<file path="config.mk">
export PLATFORM = asap7
export DESIGN_NAME = step_move_gate
export DESIGN_NICKNAME = d
export VERILOG_FILES = /design/src/rtl/step_move_gate.sv
export SDC_FILE = /design/constraint.sdc
export NUM_CORES = 1
export LEC_CHECK = 0
export BUFFER_PORTS_ARGS = -buffer_cell BUFx2_ASAP7_75t_R
export CORE_MARGIN = 1
export CORE_UTILIZATION = 53
export CORNER = BC
export CTS_CLUSTER_SIZE = 14
export DETAILED_ROUTE_END_ITERATION = 16
export PLACE_DENSITY = 0.76
export SYNTH_ARGS = -nofsm -noshare
export SYNTH_HDL_FRONTEND = slang
export SYNTH_SLANG_ARGS = --single-unit
</file>
<file path="constraint.sdc">
# times in ps, capacitances in fF
create_clock -name clk -period 339 [get_ports clk]
set_clock_uncertainty 10 [all_clocks]
set_input_delay 16.95 -clock clk [delete_from_list [all_inputs] [get_ports clk]]
set_output_delay 16.95 -clock clk [all_outputs]
set_load 2 [all_outputs]
</file>
<file path="src/rtl/step_move_gate.sv">
// step_move_gate
//   Gates a free-running step strobe so that exactly one move's worth of
//   steps reaches the phase sequencer. A rising edge on start_key latches
//   the move size and direction. Steps are then passed until the target
//   count is reached or the move is aborted.
//
// Parameters
//   STEPS_QTR  full-step count for a quarter turn (>= 1)
//   CNT_W      step-counter width, 2^CNT_W > 8*STEPS_QTR
//
// Ports
//   clk        system clock, rising edge
//   rst        asynchronous active-low reset
//   step_in    one-cycle step strobe from the rate generator
//   start_key  move request level; its rising edge starts a move
//   turn_sel   move size: 0 quarter, 1 half, 2 three-quarter, 3 full turn
//   half_step  1 doubles the step count (half-step drive)
//   dir_in     requested direction, sampled in the start cycle only
//   abort      abort of the move in progress
//   step_out   gated step strobe (combinational)
//   dir_out    direction of the current/last move
//   busy       high while a move is running
//   done       one-cycle pulse on normal completion
//   aborted    one-cycle pulse after an abort
//   steps_done steps issued in the current/last move
module step_move_gate #(
  parameter int STEPS_QTR = 50,
  parameter int CNT_W     = 12
) (
  input  logic             clk,
  input  logic             rst,
  input  logic             step_in,
  input  logic             start_key,
  input  logic [1:0]       turn_sel,
  input  logic             half_step,
  input  logic             dir_in,
  input  logic             abort,
  output logic             step_out,
  output logic             dir_out,
  output logic             busy,
  output logic             done,
  output logic             aborted,
  output logic [CNT_W-1:0] steps_done
);

  typedef enum logic [1:0] {
    IDLE = 2'd0,
    RUN  = 2'd1,
    DONE = 2'd2
  } state_t;

  state_t           state;
  logic             start_prev;
  logic             start_edge;
  logic [CNT_W-1:0] target;
  logic [CNT_W-1:0] target_calc;
  logic [CNT_W-1:0] quarter_mult;

  // Rising edge of the move request, against last cycle's key level.
  assign start_edge = start_key & ~start_prev;

  // Step count of the requested move, quarters times the half-step factor.
  always_comb begin
    quarter_mult = CNT_W'(STEPS_QTR) * CNT_W'({1'b0, turn_sel} + 3'd1);
    if (half_step) begin
      target_calc = quarter_mult << 1;
    end else begin
      target_calc = quarter_mult;
    end
  end

  // Steps pass only while running; an abort strobe masks the coincident step.
  assign step_out = step_in & (state == RUN) & ~abort;

  // Move sequencing, step counting and registered status outputs.
  always_ff @(posedge clk or negedge rst) begin
    if (!rst) begin
      state      <= IDLE;
      start_prev <= 1'b0;
      target     <= '0;
      dir_out    <= 1'b0;
      steps_done <= '0;
      busy       <= 1'b0;
      done       <= 1'b0;
      aborted    <= 1'b0;
    end else begin
      start_prev <= start_key;
      done       <= 1'b0;
      aborted    <= 1'b0;
      case (state)
        IDLE: begin
          if (start_edge) begin
            state      <= RUN;
            target     <= target_calc;
            dir_out    <= dir_in;
            steps_done <= '0;
            busy       <= 1'b1;
          end
        end
        RUN: begin
          if (abort) begin
            state   <= IDLE;
            busy    <= 1'b0;
            aborted <= 1'b1;
          end else if (step_in) begin
            steps_done <= steps_done + CNT_W'(1);
            // Last step of the move: leave RUN so the count cannot exceed target.
            if (steps_done == target - CNT_W'(1)) begin
              state <= DONE;
              busy  <= 1'b0;
              done  <= 1'b1;
            end
          end
        end
        DONE: begin
          state <= IDLE;
        end
        default: begin
          state <= IDLE;
          busy  <= 1'b0;
        end
      endcase
    end
  end

endmodule

</file>
# ---- After elaboration in Yosys (flattened, before gate mapping)
# Cells that the tools add are included.
dict set report op_classes {
  addsub 3
  mul 1
  n_eq_ne 8
  muxes 21
  bitwise 6
  reduce_logical 6
}
# op n
set ops {}
lappend ops {{$mux W12} 3}
lappend ops {{$pmux W12 S2} 1}
lappend ops {{$add A12 B1 Y12 const B} 1}
lappend ops {{$eq A12 B12 Y1} 1}
lappend ops {{$sub A12 B1 Y12 const B} 1}
lappend ops {{$mux W1} 10}
lappend ops {{$mux W10} 1}
lappend ops {{$mul A5 B3 Y8 const A} 1}
lappend ops {{$mux W2} 4}
lappend ops {{$reduce_and A4 Y1} 2}
lappend ops {{$ne A2 B2 Y1 const B} 3}
lappend ops {{$pmux W2 S2} 1}
lappend ops {{$add A2 B1 Y3 const B} 1}
lappend ops {{$and A1 B1 Y1} 3}
lappend ops {{$ne A3 B2 Y1 const B} 1}
lappend ops {{$ne A3 B3 Y1 const B} 1}
lappend ops {{$not A1 Y1} 3}
lappend ops {{$pmux W1 S3} 1}
lappend ops {{$reduce_and A3 Y1} 1}
lappend ops {{$eq A2 B1 Y1 const B} 1}
lappend ops {{$eq A2 B2 Y1 const B} 1}
lappend ops {{$logic_not A2 Y1} 1}
lappend ops {{$reduce_and A2 Y1} 1}
lappend ops {{$reduce_bool A2 Y1} 1}
dict set report word_totals {
  ff_bits 31
  input_bits 9
}

# ---- Logic depth before layout (Yosys ltp)
# Gate-level depths: netlist of the first run.
dict set report depth {
  word_depth 6
  mapped_depth 8
  ltp_nobuf 7
}

# ---- Worst setup path before layout of the first run
# No wires, ideal clock.
dict set report synth_timing {
  path_kind {register -> register}
  startpoint {register steps_done[3]}
  endpoint {register steps_done[10]}
  setup_time_ps 14.7
  arrival_time_ps 205.6
  required_time_ps 314.3
  path_slack_ps 108.7
  path_stages_with_launch 7
  synth_period_minus_slack_ps 230.3
  cell_sequence {DFFASRHQNx1 -> OR4x2 -> OR5x1 -> OR3x1 -> OR2x2 -> NAND2x1 -> OA21x2}
}
dict set report synth_via {
  elab_chain_cells 4
}
# element line_no
set synth_rtl {}
lappend synth_rtl {{start: declaration} 43} ;# output logic [CNT_W-1:0] steps_done
lappend synth_rtl {{start signal: assignment} 106} ;# steps_done <= steps_done + CNT_W'(1);
lappend synth_rtl {{$add A12 B1 Y12} 106}
lappend synth_rtl {{$mux W12} 105} ;# end else if (step_in) begin
lappend synth_rtl {{$mux W12} 101} ;# if (abort) begin
lappend synth_rtl {{$pmux W12 S2} 90} ;# case (state)
# No other way between the ends. The select of a mux whose other input is x is not followed.
# A chain may end at the register's enable or synchronous reset.

# ---- Final worst setup path of the first run
dict set report layout_timing {
  startpoint {register state[0]}
  endpoint {output step_out}
}
dict set report layout_via {
  elab_chain_cells 3
}
# element line_no
set layout_rtl {}
lappend layout_rtl {{start: declaration} 52} ;# state_t state;
lappend layout_rtl {{start signal: assignment} 78} ;# state <= IDLE;
lappend layout_rtl {{start signal: assignment} 93} ;# state <= RUN;
lappend layout_rtl {{start signal: assignment} 102} ;# state <= IDLE;
lappend layout_rtl {{$eq A2 B1 Y1} 73} ;# assign step_out = step_in & (state == RUN) & ~abort;
lappend layout_rtl {{$and A1 B1 Y1 (2 in a row)} 73}
lappend layout_rtl {{end: declaration} 38} ;# output logic step_out,
# No other way between the ends.

==> run_results.csv, run 1 <==
group,metric,value,unit
sta,finalSetupTns,0,ps
die,dieArea,80.4,sq um
critical_path,critPathLaunchType,"register",
critical_path,critical_path_required,312,ps
critical_path,critPathCaptureType,"output pin",
route,viasPerCell,6.15,
cts,cts_tree,"built",
synth,synth_cells,190,
synth,synth_compound_area_share,23.8,%
synth,synth_comb_area_leader,"compound AO/OA/AOI/OAI gates",
critical_path,cp_max_fo,17,
route,avgRoutedWirePerCell,1.50,um
route,initialDrtViolationCount,12,
die,fp.dieW,8.97,um
worst_hold_path,hp-class,"input pin to register",
synth,ys_seq_area_share,39.8,%
synth,synth-simple-area-share,22.1,%
critical_path,cp_common_cell,"INVx1",
route,drt.antenna.violating_nets,0,
route,drtPass1Iterations,3,
sta,setup_viol,0,
critical_path,critical_path_class,"register to output pin",
cts,cts_max_path_buffers,2,
power,worst_ir_drop_vdd,2.67,mV
die,ios,26,
sta,finalHoldViolations,0,
sta,fin_crit,290,ps
cts,cts_hold_buf,16,
synth,ys_dominant_reg_cell,"DFFASRHQNx1",
synth,synth_fa_ha_area_share,0,%
sta,final_max_slew_viol_count,0,
critical_path,path_cells,"INVx1 -> AND3x1 -> NAND2x1 -> INVx1 -> BUFx2",
critical_path,critPathTopFamily,"buffers and inverters",
sta,relSlewSlack,72.3,%
place,hpwl,337,um
synth,synth_top_area_cell,"DFFASRHQNx1",
cts,numCtsBuffers,3,
route,via_count,1840,
die,initial_core_util,55.2,%
cts,cts_resized,0,
finish,finish.utilization,65.8,%
sta,rsz0062_at_grt,"no",
grt,grt_pass1_vias,1680,
cts,path_clk_slew,37,ps
sta,worst_hold_slack,1.87,ps
die,die_y,8.97,um
cts,cts_setup_buffers,0,
synth,yosysUniqueCellTypes,30,
sta,fmax,3.45,GHz
die,core,46.7,sq um
grt,track_usage,7.36,%
grt,grt_overflow,0,
critical_path,crit_buf_inv,3,
synth,synth_common_cells,"DFFASRHQNx1 (27), INVx1 (25), AO21x1 (19)",
power,p_per_area,13000,nW/um^2
critical_path,crit_slowest_cell,"DFFASRHQNx1",
synth,synth-seq-cells,27,
finish,layout-drive-gt1-share,35.7,%
synth,yosys_warnings,1,
synth,synth.most_common_cell,"DFFASRHQNx1",
grt,grt_pass1_wl,754,um
sta,worstMarginPinSlew,88.6,ps
cts,cts-root-buf,"BUFx2",
finish,synthToLayoutAreaGrowth,19.2,%
finish,diodes,0,
outcome,status,"completed",
place,io_buffers,25,
grt,grt_max_degree,28,
sta,fin_crit_sh,85.5,%
die,rows,25,
finish,nNetsFinal,259,
cts,htreeDepth,1,
synth,ys_async_sr_fraction,100,%
synth,synth-xor-area-share,6.23,%
route,route.detailed.drc,0,
cts,clock_latency,39,ps
place,gp_congestion,0.514,
route,routed_wirelength,448,um
synth,avgSynthCellArea,0.135,sq um
power,power_leakage,15.1,nW
synth,synth_area_leaders,"DFFASRHQNx1 (40%), AO21x1 (6.5%), OA21x2 (6.3%)",
critical_path,slowest_delay,66,ps
synth,synth_top_cell_area_share,39.8,%
critical_path,arrival,263,ps
flow_run,maxCapViolCount,0,
synth,synth_area,25.7,sq um
cts,clock_sinks,27,
==> area by class of cell <==
| class | count | area [sq um] |
|---|---|---|
| tap | 50 | 1.46 |
| multi-input combinational | 125 | 13.4 |
| timing repair buffer | 41 | 2.99 |
| clock buffer | 3 | 0.219 |
| sequential | 27 | 10.2 |
| clock inverter | 1 | 0.0875 |
| fill | 268 | 16.0 |
| inverter | 25 | 1.09 |
| tie | 27 | 1.18 |
==> final timing paths <==
| path | start | end | slack, ps | cells past startpoint |
|---|---|---|---|---|
| min reg2reg | dir_out | dir_out | 39 | 2 |
| max reg2reg | state[0] | steps_done[1] | 64 | 7 |
| max | state[0] | step_out | 49 | 5 |
| min | half_step | target[5] | 2 | 4 |
| min in group asynchronous | rst | steps_done[5] | 9 | 4 |
| max in group asynchronous | rst | steps_done[9] | 287 | 4 |
==> layout by cell type (no fill, tap or decap), types with 2 or more instances in the layout <==
master / n
TIEHIx1: 27
AND2x2: 4
DFFASRHQNx1: 27
AOI21x1: 2
NOR3x1: 2
OA211x2: 4
OR3x1: 5
AO21x1: 19
XOR2x2: 5
AND4x1: 7
OR4x1: 2
NAND2x1: 9
NOR2x1: 11
OR2x2: 3
AOI211x1: 2
INVx1: 25
AND3x1: 10
OR2x4: 2
OAI21x1: 10
OA21x2: 16
BUFx2: 44
XNOR2x2: 5
==> logic make-up after synthesis <==
| logic type | after synthesis |
|---|---|
| other | 1 |
| DFF | 27 |
| buffers and inverters | 37 |
| xor gates and xnor gates | 10 |
| and+or+nand+nor | 59 |
| AOI/OAI and AO/OA | 56 |
==> per-stage QoR <==
stage / power (mW) / worst slack (ps) / cells / instance area [sq um]
6_report: 0.399 / 49.2 / 299 / 30.7
5_1_grt: 0.414 / 36.9 / 299 / 30.7
4_1_cts: 0.401 / 48.1 / 299 / 30.7
3_5_place_dp: 0.344 / 70.2 / 279 / 29.2
3_3_place_gp: 0.343 / 76.1 / 279 / 29.2
2_1_floorplan: 0.318 / 109 / 216 / 26.9
==> registers in the layout (all words and copies together), names as in the netlist <==
signal and count:
done 1, target 8, busy 1, start_prev 1, state 2, dir_out 1
aborted 1, steps_done 12
==> where the power goes <==
| group | total, mW | switching, mW | internal (mW) | leakage [nW] |
|---|---|---|---|---|
| logic | 0.180 | 0.0832 | 0.0971 | 11.9 |
| registers | 0.165 | 0.0415 | 0.124 | 2.97 |
| clock network | 0.0539 | 0.0396 | 0.0144 | 0.196 |
==> worst min-delay path: cells and delay by family <==
family                 cells  cell delay (ps)
AOI/OAI and AO/OA          2               23
buffers and inverters      1               17
and+or+nand+nor            1                9
==> routing by layer <==
layer	routed length (um)	global-route usage (%)
M7	0	0
M3	221	14.5
M6	0	0
M5	16	2.31
M2	182	17.2
M4	28	1.89
No activity file was read; power rests on OpenSTA's default activity.
==> inputs of run 2 (changes only) <==
- ABC_AREA: unset -> 1
==> run 2 against run 1 <==
Synthesized area rose by 1.0%. Hold slack worse by 0.19 ps. First-iteration DRC count rose by 25%. Register-to-register slack gained 27 ps. Via count rose by 0.71%. Combinational power rose by 53%. Fmax is 17% higher. Clock power shrank 6.3%. Die area up 0.78%. Global-route usage decreased by 0.19 points. Synthesized cell count grew 3.2%. Critical path depth rose by 5. Highest routed layer unchanged.
==> run_results.csv, run 2 <==
group,metric,value,unit
power,p_comb_share,54.9,%
finish,nNetsFinal,276,
sta,worst_hold_slack,1.68,ps
power,seqPwrFrac,35.0,%
cts,cts_tree,"built",
sta,worstMarginPinSlew,85.9,ps
critical_path,cp_max_fo,5,
route,drtPass1Iterations,4,
synth,synth.most_common_cell,"INVx1",
grt,grt_overflow,0,
critical_path,r2r_setup_slack,91,ps
sta,rsz0062_at_grt,"no",
cts,cts_setup_buffers,0,
die,fp.dieW,9.00,um
place,hpwl,347,um
critical_path,critPathCaptureType,"register",
route,avgRoutedWirePerCell,1.38,um
finish,layout_common_cells,"BUFx2 (48), INVx1 (37), DFFASRHQNx1 (27), TIEHIx1 (27), NAND2x1 (21)",
critical_path,reg2reg_from,"target[1]",
cts,numCtsBuffers,3,
place,dp_slack,96.9,ps
grt,grt_max_degree,28,
critical_path,critPathLaunchType,"register",
route,drt.antenna.violating_nets,0,
finish,top_regs,"steps_done x12, target x8, state x2",
die,die_y,9.00,um
sta,relSlewSlack,73.1,%
sta,final_max_slew_viol_count,0,
grt,grt.m2_usage,14.1,%
place,gp_congestion,0.531,
sta,worst_slack,91.1,ps
finish,synthToLayoutAreaGrowth,22.3,%
critical_path,r2r-end,"state[0]",
critical_path,critical_path_required,355,ps
power,worst_ir_drop_vdd,4.19,mV
route,route.detailed.drc,0,
outcome,status,"completed",
power,p_per_area,15700,nW/um^2
synth,synth-seq-cells,27,
finish,largest_register_ffs,12,
power,power.switching,219,uW
critical_path,path_cells,"NAND2x2 -> NOR2x2 -> NAND2x2 -> NOR2x1 -> XOR2x1 -> XOR2x2 -> NOR2x1 -> AOI21x1 -> NOR3x1 -> OAI21x1",
power,switching_share,43.7,%
die,rows,25,
cts,cts_hold_buf,19,
sta,finalSetupTns,0,ps
grt,grt_pass1_wl,741,um
route,routed_wirelength,437,um
critical_path,ff2ff_path_depth,10,
synth,ys_dominant_reg_cell,"DFFASRHQNx1",
grt,grt_use_m4,1.30,%
grt,busiest_layer,"M3",
sta,fin_crit,248,ps
critical_path,arrival,264,ps
die,dieArea,81.1,sq um
finish,layout-drive-gt1-share,28.6,%
sta,fmax,4.03,GHz
synth,ys_async_sr_fraction,100,%
finish,top_register,"steps_done",
synth,synth_top_cell_area_share,39.4,%
synth,yosysUniqueCellTypes,24,
place,io_buffers,25,
cts,cts_max_path_buffers,2,
grt,grt_pass1_vias,1809,
cts,clock_latency,37,ps
worst_hold_path,hp-class,"input pin to register",
route,initialDrtViolationCount,15,
synth,yosys_warnings,1,
critical_path,crit_slowest_cell,"DFFASRHQNx1",
synth,synth_common_cells,"INVx1 (37), DFFASRHQNx1 (27), NAND2x1 (21)",
route,via_count,1853,
synth,ys_seq_area_share,39.4,%
finish,diodes,0,
finish,num-fill-cells,275,
synth,avgSynthCellArea,0.133,sq um
grt,m3_usage,15.9,%
synth,synth_area,26.0,sq um
cts,cts-root-buf,"BUFx2",
synth,synth_top_area_cell,"DFFASRHQNx1",
synth,synth_cells,196,
sta,setup_viol,0,
cts,path_clk_slew,32,ps
critical_path,startpoint,"target[1]",
synth,synth_area_leaders,"DFFASRHQNx1 (39%), NAND2x1 (7.1%), NOR2x1 (6.4%)",
cts,clock_sinks,27,
critical_path,slowest_delay,59,ps
critical_path,critical_path_class,"register to register",
cts,cts_resized,0,
finish,final_common_cell,"BUFx2",
route,viasPerCell,5.86,
power,clkPwrFrac,10.1,%
flow_run,maxCapViolCount,0,
cts,htreeDepth,1,
die,initial_core_util,55.3,%
grt,track_usage,7.18,%
die,ios,26,
power,power_leakage,15.8,nW
power,internal_power,282,uW
die,core,47.0,sq um
sta,fin_crit_sh,73.1,%
critical_path,worstSetupEndpoint,"state[0]",
sta,finalHoldViolations,0,
==> run 2: cell types whose count changed after synthesis, sizes merged, moves of 7 or more <==
cell,previous run,this run
OA21,16,6
XOR2,5,12
BUF,12,4
AO21,19,8
INV,25,37
AO32,0,9
NOR2,11,20
NAND2,9,23
==> run 2: worst min-delay path by stage <==
stage | start | to | slack [ps] | depth (start not counted)
2_1_floorplan | rst | aborted | -10 | 0
3_3_place_gp | start_key | start_prev | 11 | 1
3_5_place_dp | start_key | start_prev | 11 | 1
4_1_cts | abort | aborted | 1 | 4
5_1_grt | abort | aborted | 0.8 | 4
6_report | dir_in | dir_out | 2 | 4
==> run 2: layer usage <==
metal	wire length, um	part of all wire [%]
M7	0	0
M4	29	6.6
M5	24	5.5
M3	231	53
M2	150	34
M6	0	0
==> run 2: cells by family (layout without fill, tap and decap cells) <==
logic type                after synthesis  count (layout)  synth area share [%]
AOI/OAI and AO/OA                      40              40                  17.0
xor gates and xnor gates               13              13                  8.24
buffers and inverters                  41              85                  7.35
DFF                                    27              27                  39.4
other                                   1              27                 0.168
and+or+nand+nor                        74              74                  27.9
==> run 2: cell type report <==
cell class	instances	area, sq um	area share, %
Multi-Input combinational cell	127	13.8	43.4
Sequential cell	27	10.2	32.2
Timing Repair Buffer	44	3.21	10.1
Inverter	37	1.62	5.09
Tap cell	50	1.46	4.59
Tie cell	27	1.18	3.71
Clock buffer	4	0.292	0.917
==> run 2: per-stage QoR <==
| step | std cells | power [mW] | utilization, % | instance area, sq um |
|---|---|---|---|---|
| floorplan | 222 | 0.413 | - | 27.1 |
| global placement | 293 | 0.444 | 64.1 | 30.1 |
| detailed placement | 293 | 0.446 | 64.1 | 30.1 |
| CTS | 316 | 0.503 | 67.6 | 31.8 |
| global route | 316 | 0.518 | 67.6 | 31.8 |
| finish | 316 | 0.501 | 67.6 | 31.8 |
==> run 2: critical path, delay by kind of cell, from the launching register on <==
kind	cells	cell delay, ps
AOI/OAI and AO/OA	2	26
DFF	1	59
and+or+nand+nor	6	93
xor gates and xnor gates	2	47
==> run 2: power by group through the flow <==
stage | Sequential, mW | Clock (mW) | Combinational, mW
after floorplan | 0.170 | 0 | 0.243
after global placement | 0.178 | 0 | 0.266
after detailed placement | 0.179 | 0 | 0.268
after CTS | 0.175 | 0.0515 | 0.276
after global routing | 0.178 | 0.0538 | 0.286
final | 0.175 | 0.0505 | 0.275
